## src/rtl/uart_frame_loader.sv

```systemverilog
// uart_frame_loader: frames a sync byte plus NUM_CELLS digit bytes into the puzzle store, then hands off to the solver.
// Define UART_CHECKSUM_EN to require a trailing XOR checksum byte after the last cell.
module uart_frame_loader #(
    parameter int         NUM_CELLS      = 81,
    parameter logic [7:0] SYNC_BYTE      = 8'hA5,
    parameter int         TIMEOUT_CYCLES = 4096,
    localparam int        ADDR_W         = $clog2(NUM_CELLS)
) (
    input  logic              uart_sampling_clk,
    input  logic              rst,
    input  logic              byte_ready,
    input  logic [7:0]        uart_byte,
    input  logic              puzzle_ack,
    output logic              cell_we,
    output logic [ADDR_W-1:0] cell_addr,
    output logic [3:0]        cell_data,
    output logic              puzzle_valid,
    output logic              rx_hold,
    output logic              frame_err,
    output logic [1:0]        err_code
);
    localparam int TW = (TIMEOUT_CYCLES > 1) ? $clog2(TIMEOUT_CYCLES) : 1;

`ifdef UART_CHECKSUM_EN
    typedef enum logic [2:0] {S_SYNC, S_LOAD, S_CHK, S_DONE, S_ERR} state_t;
`else
    typedef enum logic [2:0] {S_SYNC, S_LOAD, S_DONE, S_ERR} state_t;
`endif

    state_t            state_q, state_d;
    logic              byte_ready_q;
    logic [ADDR_W-1:0] cnt_q, cnt_d;
    logic [TW-1:0]     timer_q, timer_d;
    logic              cell_we_q, cell_we_d;
    logic [ADDR_W-1:0] cell_addr_q, cell_addr_d;
    logic [3:0]        cell_data_q, cell_data_d;
    logic              valid_q, valid_d;
    logic              hold_q, hold_d;
    logic              err_q, err_d;
    logic [1:0]        code_q, code_d;
    logic              ev, expired;
`ifdef UART_CHECKSUM_EN
    logic [7:0]        csum_q, csum_d;
`endif

    assign ev           = byte_ready & ~byte_ready_q;
    assign expired      = (TIMEOUT_CYCLES != 0) && (timer_q == TW'(TIMEOUT_CYCLES - 1));
    assign cell_we      = cell_we_q;
    assign cell_addr    = cell_addr_q;
    assign cell_data    = cell_data_q;
    assign puzzle_valid = valid_q;
    assign rx_hold      = hold_q;
    assign frame_err    = err_q;
    assign err_code     = code_q;

    always_ff @(posedge uart_sampling_clk or posedge rst) begin
        if (rst) begin
            state_q      <= S_SYNC;
            byte_ready_q <= 1'b0;
            cnt_q        <= '0;
            timer_q      <= '0;
            cell_we_q    <= 1'b0;
            cell_addr_q  <= '0;
            cell_data_q  <= '0;
            valid_q      <= 1'b0;
            hold_q       <= 1'b0;
            err_q        <= 1'b0;
            code_q       <= '0;
        end else begin
            state_q      <= state_d;
            byte_ready_q <= byte_ready;
            cnt_q        <= cnt_d;
            timer_q      <= timer_d;
            cell_we_q    <= cell_we_d;
            cell_addr_q  <= cell_addr_d;
            cell_data_q  <= cell_data_d;
            valid_q      <= valid_d;
            hold_q       <= hold_d;
            err_q        <= err_d;
            code_q       <= code_d;
        end
    end

`ifdef UART_CHECKSUM_EN
    always_ff @(posedge uart_sampling_clk or posedge rst) begin
        if (rst) csum_q <= '0;
        else     csum_q <= csum_d;
    end
`endif

    always_comb begin
        state_d     = state_q;
        cnt_d       = cnt_q;
        timer_d     = timer_q;
        cell_we_d   = 1'b0;
        cell_addr_d = cell_addr_q;
        cell_data_d = cell_data_q;
        valid_d     = valid_q;
        hold_d      = hold_q;
        err_d       = 1'b0;
        code_d      = code_q;
`ifdef UART_CHECKSUM_EN
        csum_d      = csum_q;
`endif
        case (state_q)
            S_SYNC: begin
                hold_d  = 1'b0;
                timer_d = '0;
                if (ev && uart_byte == SYNC_BYTE) begin
                    state_d = S_LOAD;
                    cnt_d   = '0;
`ifdef UART_CHECKSUM_EN
                    csum_d  = '0;
`endif
                end
            end
            S_LOAD: begin
                timer_d = timer_q + 1'b1;
                if (ev) begin
                    timer_d = '0;
                    if (uart_byte > 8'd9) begin
                        state_d = S_ERR;
                        err_d   = 1'b1;
                        code_d  = 2'd1;
                    end else begin
                        cell_we_d   = 1'b1;
                        cell_addr_d = cnt_q;
                        cell_data_d = uart_byte[3:0];
                        cnt_d       = cnt_q + 1'b1;
`ifdef UART_CHECKSUM_EN
                        csum_d      = csum_q ^ uart_byte;
                        if (cnt_q == ADDR_W'(NUM_CELLS - 1)) state_d = S_CHK;
`else
                        if (cnt_q == ADDR_W'(NUM_CELLS - 1)) begin
                            state_d = S_DONE;
                            valid_d = 1'b1;
                            hold_d  = 1'b1;
                        end
`endif
                    end
                end else if (expired) begin
                    state_d = S_ERR;
                    err_d   = 1'b1;
                    code_d  = 2'd2;
                end
            end
`ifdef UART_CHECKSUM_EN
            S_CHK: begin
                timer_d = timer_q + 1'b1;
                if (ev) begin
                    timer_d = '0;
                    state_d = (uart_byte == csum_q) ? S_DONE : S_ERR;
                    valid_d = (uart_byte == csum_q);
                    hold_d  = (uart_byte == csum_q);
                    err_d   = (uart_byte != csum_q);
                    code_d  = (uart_byte == csum_q) ? code_q : 2'd3;
                end else if (expired) begin
                    state_d = S_ERR;
                    err_d   = 1'b1;
                    code_d  = 2'd2;
                end
            end
`endif
            S_DONE: begin
                // Bytes arriving here are dropped; only the solver's ack releases the host.
                if (valid_q && puzzle_ack) begin
                    state_d = S_SYNC;
                    valid_d = 1'b0;
                    hold_d  = 1'b0;
                end
            end
            S_ERR: begin
                hold_d  = 1'b0;
                state_d = S_SYNC;
            end
            default: state_d = S_SYNC;
        endcase
    end
endmodule

```

## config.mk

```make
export PLATFORM = asap7
export DESIGN_NAME = uart_frame_loader
export DESIGN_NICKNAME = d
export VERILOG_FILES = /design/src/rtl/uart_frame_loader.sv
export SDC_FILE = /design/constraint.sdc
export NUM_CORES = 1
export LEC_CHECK = 0
export BUFFER_PORTS_ARGS = -buffer_cell BUFx2_ASAP7_75t_R
export CAP_MARGIN = 20
export CORE_ASPECT_RATIO = 1.75
export CORE_MARGIN = 0.75
export CORE_UTILIZATION = 54
export CORNER = TC
export CTS_BUF_LIST = BUFx8_ASAP7_75t_R
export DETAILED_ROUTE_END_ITERATION = 10
export PLACE_DENSITY = 0.89
export SLEW_MARGIN = 20
export SYNTH_ARGS = -nofsm -noshare
export SYNTH_HDL_FRONTEND = slang
export SYNTH_SLANG_ARGS = --single-unit
```

## constraint.sdc

```tcl
# times in ps, capacitances in fF
create_clock -name uart_sampling_clk -period 245 [get_ports uart_sampling_clk]
set_input_delay 12.25 -clock uart_sampling_clk [delete_from_list [all_inputs] [get_ports uart_sampling_clk]]
set_output_delay 12.25 -clock uart_sampling_clk [all_outputs]
set_load 0.5 [all_outputs]
```

==> impl_metrics.yaml, run 1 <==
outcome:
  status: "complete, but fails checks"
  violations: "negative hold slack, negative setup slack"
placement:
  port_buffers: 28
  hpwl_um: 445
  place_congestion: 0.551
  place_worst_setup_slack_ps: -4.11
  dp_cells: 365
global_routing:
  grt_use_m4_pct: 2.06
  grt.total_usage_pct: 9.73
  grt_use_m3_pct: 23.7
  m2_usage_pct: 18.1
  grt-ovfl-total: 0
  top_usage_layer: "M3"
  grt_max_degree: 40
  grt_pass1_wl_um: 978
  grt_pass1_vias: 2215
finish:
  stdcell_count: 379
  most-common-layout-cells: "39 x DFFASRHQNx1, 39 x TIEHIx1, 33 x INVx1, 33 x BUFx3, 30 x BUFx2"
  layout-area-overhead-vs-synth_pct: 35.3
  n_antenna_cell: 0
  nets: 320
  drive_above_1_share_pct: 37.9
sta:
  fin_skew_ps: 2.14
  timing.hold.ws_ps: -2.11
  max_freq_mhz: 4000
  min_period_ps: 250
  tightest_slew_ps: 129
  setup_viol: 8
  fin_crit_sh_pct: 102
  hold_violations: 3
  postLayoutSetupSlackWorst_ps: -5.21
  rsz0062_at_grt: "true"
  slew_headroom_pct: 59.5
  slew_viol_final: 0
worst_hold_path:
  hp-class: "in -> async"
power:
  power_mw: 0.674
  swShare_pct: 36.1
  p_clk_share_pct: 22.7
  vdd_drop_max_mv: 9.60
  power_switching_mw: 0.243
  leakagePower_nw: 31.3
  pwr-share-comb_pct: 45.8
  seq_power_share_pct: 31.5
  p_per_area_nw_per_um2: 17000
  intPower_mw: 0.430
worst_setup_path:
  rr_endpoint: "cnt_q[5]$_DFFE_PP0P_"
  r2r-start: "byte_ready_q$_DFF_PP0_"
  worstPathRequired_ps: 276
  r2r_slack_ps: -5
  critPathLaunchType: "register"
  crit_fanout: 4
  worstSetupEndpointType: "register"
  critPathArrivalTime_ps: 281
  worstSetupPathType: "reg -> reg"
  r2r_cells: 5
synth:
  ys.warnings.count: 1
  seq_area_frac_synth_pct: 50.3
  synth-compound-area-share_pct: 23.2
  synthSimpleGateAreaFrac_pct: 19.2
  synthAdderAreaFrac_pct: 0
  synth_area_um2: 29.4
  ys_seq_elements: 39
  synth_top_area_share_pct: 50.3
  synth_flop_cell: "DFFASRHQNx1"
  synth_area_leaders: "DFFASRHQNx1 50%, OA21x2 6.3%, INVx1 4.9%"
  synth_comb_area_leader: "compound AO/OA/AOI/OAI gates"
  synth_top_cell_by_area: "DFFASRHQNx1"
  postSynthAreaPerCell_um2: 0.145
  syn_inst: 202
  synth.distinct_cells: 27
  synth_xor_area_share_pct: 0.546
  synthArstFlopShare_pct: 100
cts:
  clock_path_buffers: 2
  tritoncts: "built"
  h-tree-depth: 2
  clkSinkCount: 39
  cts.clk_slew.worst_paths_ps: 16
  clk_latency_ps: 48
  cts_buffers: 5
  root_buffer: "BUFx8"
floorplanning:
  start_util_pct: 55.9
  io_pins: 29
  fp.dieH_um: 11.3
  die_x_um: 7.07
  core.rowCount: 35
  coreArea_um2: 52.6
  dieArea_um2: 79.6
drt:
  routed_wl_um: 610
  via_per_inst: 6.11
  drc_errors: 0
  first_pass_iters: 2
  drt-initial-drc-count: 48
  wire_per_inst_um: 1.61
  drt.antenna.violating_nets: 0
  vias: 2314
flow_run:
  maxCapViolCount: 0
[synthesized netlist by cell type (2+ instances only)]
library cell	n
OR2x2	7
OAI21x1	10
OR4x1	7
OA211x2	6
BUFx3	3
OA21x2	18
AO21x1	12
BUFx2	3
OAI22x1	3
AOI21x1	5
AND3x1	5
NAND2x1	13
AND2x2	3
AO32x1	3
OR3x1	14
OR5x1	2
NOR2x1	7
DFFASRHQNx1	39
AOI211x1	2
INVx1	33
[per-stage QoR]
| stage | util [%] | setup TNS, ps | area (µm²) |
|---|---|---|---|
| 2_1_floorplan | - | -47.1 | 31.2 |
| 3_3_place_gp | 71.8 | 0 | 37.7 |
| 3_5_place_dp | 71.8 | -11.6 | 37.7 |
| 4_1_cts | 74.8 | -3.39 | 39.3 |
| 5_1_grt | 75.6 | -67.0 | 39.7 |
| 6_report | 75.6 | -28.3 | 39.7 |
[metal layers]
layer | part of all wire, % | routed length [µm]
M2 | 29 | 178
M3 | 61 | 371
M4 | 6.9 | 42
M5 | 3.0 | 18
M6 | 0 | 0
M7 | 0 | 0
[cell type report]
type / count / area, µm²
clock buffers: 6 / 1.05
multi-input cells: 123 / 12.9
well taps: 70 / 2.04
inverters: 33 / 1.44
tie cells: 39 / 1.71
repair buffers: 67 / 5.66
clock inverters: 2 / 0.131
fillers: 220 / 12.8
flip-flops and latches: 39 / 14.8
[power by group through the flow]
stage / logic (mW) / registers, mW / clock network [mW]
final: 0.308 / 0.212 / 0.153
after global routing: 0.321 / 0.214 / 0.158
after floorplan: 0.192 / 0.221 / 0
after global placement: 0.283 / 0.215 / 0
after CTS: 0.294 / 0.212 / 0.152
after detailed placement: 0.286 / 0.215 / 0
[sequential cells by signal (all words and copies together), names as in the netlist]
name and count:
cnt_q 7, puzzle_valid 1, err_code 2, state_q 2, rx_hold 1, cell_data 4
timer_q 12, cell_addr 7, cell_we 1, frame_err 1, byte_ready_q 1
[kinds of logic (layout without fill, tap and decap cells)]
| group | Yosys count | after routing |
|---|---|---|
| buf+inv | 39 | 108 |
| compound gates | 61 | 61 |
| other cells | 1 | 39 |
| flops | 39 | 39 |
| simple gates | 61 | 61 |
| xor+xnor | 1 | 1 |
[how the worst max path moves through the flow]
stage          cells past startpoint                    from                endpoint
2_1_floorplan                      5    cnt_q[1]$_DFFE_PP0P_    cnt_q[5]$_DFFE_PP0P_
3_3_place_gp                       7  byte_ready_q$_DFF_PP0_  state_q[1]$_DFFE_PP0P_
3_5_place_dp                       5    cnt_q[1]$_DFFE_PP0P_    cnt_q[5]$_DFFE_PP0P_
4_1_cts                            5  byte_ready_q$_DFF_PP0_    cnt_q[5]$_DFFE_PP0P_
5_1_grt                            5  byte_ready_q$_DFF_PP0_    cnt_q[5]$_DFFE_PP0P_
6_report                           5  byte_ready_q$_DFF_PP0_    cnt_q[5]$_DFFE_PP0P_
[what timing repair did]
| item | in CTS | in global routing |
|---|---|---|
| endpoints found under the hold margin | 1 | 0 |
| gates resized for setup | 1 | 3 |
| pin swaps | 2 | 5 |
| setup buffers | 2 | 2 |
| endpoints found under the setup margin | 12 | 17 |
| hold buffers | 2 | 0 |
[critical path, stage by stage, from the launching register on]
cell,delay [ps]
DFFASRHQNx1,63
NAND2x2,13
OR5x1,51
OR4x1,50
XOR2x2,37
AND2x2,19
(Power assumes the default switching activity.)
==> inputs of run 2 (changes only) <==
--- a/config.mk
+++ b/config.mk
@@ -5,6 +5,7 @@
 export SDC_FILE = /design/constraint.sdc
 export NUM_CORES = 1
 export LEC_CHECK = 0
+export ABC_AREA = 1
 export BUFFER_PORTS_ARGS = -buffer_cell BUFx2_ASAP7_75t_R
 export CAP_MARGIN = 20
 export CORE_ASPECT_RATIO = 1.75
@@ -13,7 +14,7 @@
 export CORNER = TC
 export CTS_BUF_LIST = BUFx8_ASAP7_75t_R
 export DETAILED_ROUTE_END_ITERATION = 10
-export PLACE_DENSITY = 0.89
+export PLACE_DENSITY = 0.88
 export SLEW_MARGIN = 20
 export SYNTH_ARGS = -nofsm -noshare
 export SYNTH_HDL_FRONTEND = slang
==> run 2 against run 1 <==
Against the previous run:
- the run now ends clean
- clock power increased by 5%
- flip-flop and latch count stayed put
- worst setup slack better by 12 ps
- utilization shrank 3.5 points
- final cell count rose by 8.4%
- combinational power rose by 12%
- sequential power up 7%
- synthesized area grew 12%
==> impl_metrics.yaml, run 2 <==
outcome:
  status: "finished, final reports clean"
cts:
  cts.clk_slew.worst_paths_ps: 15
  root_buffer: "BUFx8"
  cts_buffers: 5
  clk_latency_ps: 48
  clock_path_buffers: 2
  clkSinkCount: 39
  tritoncts: "built"
  h-tree-depth: 2
floorplanning:
  die_x_um: 7.39
  core.rowCount: 37
  dieArea_um2: 87.2
  coreArea_um2: 58.3
  start_util_pct: 56.3
  fp.dieH_um: 11.8
  io_pins: 29
sta:
  hold_violations: 0
  fin_skew_ps: 2.44
  slew_viol_final: 0
  min_period_ps: 239
  fin_crit_sh_pct: 97.4
  rsz0062_at_grt: "true"
  setup_viol: 0
  max_freq_mhz: 4190
  slew_headroom_pct: 60.8
  setup_tns_ps: 0
  timing.hold.ws_ps: 0.464
  tightest_slew_ps: 125
finish:
  layout_commonest_cell: "INVx1"
  drive_above_1_share_pct: 28.2
  n_antenna_cell: 0
  fillCellCount: 304
  most-common-layout-cells: "46 x INVx1, 39 x DFFASRHQNx1, 39 x TIEHIx1, 32 x BUFx2, 30 x NOR2x1"
  layout-area-overhead-vs-synth_pct: 28.1
  nets: 348
  top_register: "timer_q"
  largest_reg_flops: 12
synth:
  synth_top_cell_by_area: "DFFASRHQNx1"
  ys_seq_elements: 39
  postSynthAreaPerCell_um2: 0.137
  synth_area_um2: 32.8
  synth_top_area_share_pct: 45.1
  synth_common_cells: "46 x INVx1, 39 x DFFASRHQNx1, 30 x NOR2x1"
  synth_area_leaders: "DFFASRHQNx1 45%, NOR2x1 8.0%, INVx1 6.1%"
  synth_most_common_cell: "INVx1"
  seq_area_frac_synth_pct: 45.1
  synth.distinct_cells: 29
  synth_flop_cell: "DFFASRHQNx1"
  synthArstFlopShare_pct: 100
  syn_inst: 240
  ys.warnings.count: 1
worst_setup_path:
  crit_fanout: 7
  r2r_cells: 6
  path_cells: "NAND2x2 -> INVx4 -> NAND2x2 -> NAND2x1 -> BUFx2 -> OAI21x1"
  slowest_delay_ps: 76
  worstPathRequired_ps: 274
  critPathArrivalTime_ps: 268
  worstSetupEndpointType: "register"
  critPathLaunchType: "register"
  worstSetupPathType: "reg -> reg"
  cpMaxStageDelayCell: "DFFASRHQNx1"
  crit_top_cell: "NAND2x2"
drt:
  routed_wl_um: 585
  wl_m4_um: 27
  m2_length_um: 177
  drc_errors: 0
  drt.antenna.violating_nets: 0
  drt-initial-drc-count: 49
  wire_per_inst_um: 1.42
  first_pass_iters: 2
  routed-wl-m3_um: 355
  via_per_inst: 5.55
  vias: 2281
power:
  vdd_drop_max_mv: 9.46
  p_per_area_nw_per_um2: 17500
  leakagePower_nw: 31.0
worst_hold_path:
  hp-class: "in -> async"
global_routing:
  grt.total_usage_pct: 9.07
  grt-ovfl-total: 0
  grt_pass1_wl_um: 983
  grt_pass1_vias: 2307
  grt_max_degree: 40
placement:
  hpwl_um: 454
  port_buffers: 28
  place_congestion: 0.496
flow_run:
  maxCapViolCount: 0
## run 2: cell types whose count changed in the layout (fill, tap and decap cells not counted), sizes merged, moves of 5 or more
cell,previous run,this run
INV,35,50
NAND2,13,24
OR4,7,0
BUF,73,66
AND2,3,8
OR3,14,7
OA211,6,0
OR2,7,1
NOR2,8,32
NAND3,0,6
OA21,18,7
## run 2: worst paths after layout
check                           slack [ps]               startpoint                        to
hold / removal                         0.5                      rst    timer_q[2]$_DFFE_PP0P_
max in group asynchronous              210                      rst  puzzle_valid$_DFFE_PP0P_
hold reg to reg                         57  err_code[0]$_DFFE_PP0P_   err_code[0]$_DFFE_PP0P_
min in group uart_sampling_clk           1               byte_ready    byte_ready_q$_DFF_PP0_
setup / recovery                         6   state_q[1]$_DFFE_PP0P_      cnt_q[2]$_DFFE_PP0P_
setup reg to reg                         6   state_q[1]$_DFFE_PP0P_      cnt_q[2]$_DFFE_PP0P_
## run 2: timing repair
| action | 4_1_cts | 5_1_grt |
|---|---|---|
| hold buffers | 3 | 0 |
| endpoints found under the hold margin | 2 | 0 |
| setup buffers | 0 | 2 |
| resized for setup | 0 | 4 |
| endpoints found under the setup margin | 0 | 16 |
## run 2: worst max-delay path: cells and delay by family (launching register included)
family	cells	cell delay, ps
and+or+nand+nor	3	74
AOI/OAI and AO/OA	1	15
DFF	1	76
buffers and inverters	2	52
## run 2: layout make-up
type                       count  area (µm²)  area share, %
clock buffer                   7        1.22           2.92
sequential                    39        14.8           35.2
timing repair buffer          59        4.84           11.5
inverter                      49        2.25           5.35
tap                           74        2.16           5.14
clock inverter                 1      0.0437          0.104
tie                           39        1.71           4.06
multi-input combinational    143        15.0           35.7
## run 2: logic make-up (layout without fill, tap and decap cells)
logic type | count (synthesis) | after routing | synth area share [%]
buffers and inverters | 57 | 116 | 9.25
other | 1 | 39 | 0.133
AND/OR/NAND/NOR | 87 | 87 | 25.9
AO/OA/AOI/OAI | 53 | 53 | 18.1
XOR/XNOR | 3 | 3 | 1.47
flip-flops | 39 | 39 | 45.1
## run 2: report_power, final
part	leakage (nW)	switching [mW]	total, mW	internal, mW
combinational	23.1	0.191	0.345	0.154
sequential	6.16	0.0335	0.227	0.194
clock	1.70	0.0634	0.161	0.0974
## run 2: through the flow
step	util, %	std cells	setup WS, ps	total power, mW	cell area, µm²
after floorplan	-	278	2.09	0.486	34.4
final	72.0	411	6.43	0.733	42.0
after global placement	68.8	397	5.44	0.562	40.1
after detailed placement	68.8	397	0.735	0.568	40.1
after CTS	71.3	408	1.49	0.728	41.6
after global routing	72.0	411	-1.27	0.758	42.0
## run 2: layer usage
metal | GRT usage, % | part of all wire, %
M2 | 16.6 | 30
M3 | 21.7 | 61
M4 | 1.96 | 4.6
M5 | 3.23 | 4.1
M6 | 0 | 0
M7 | 0 | 0
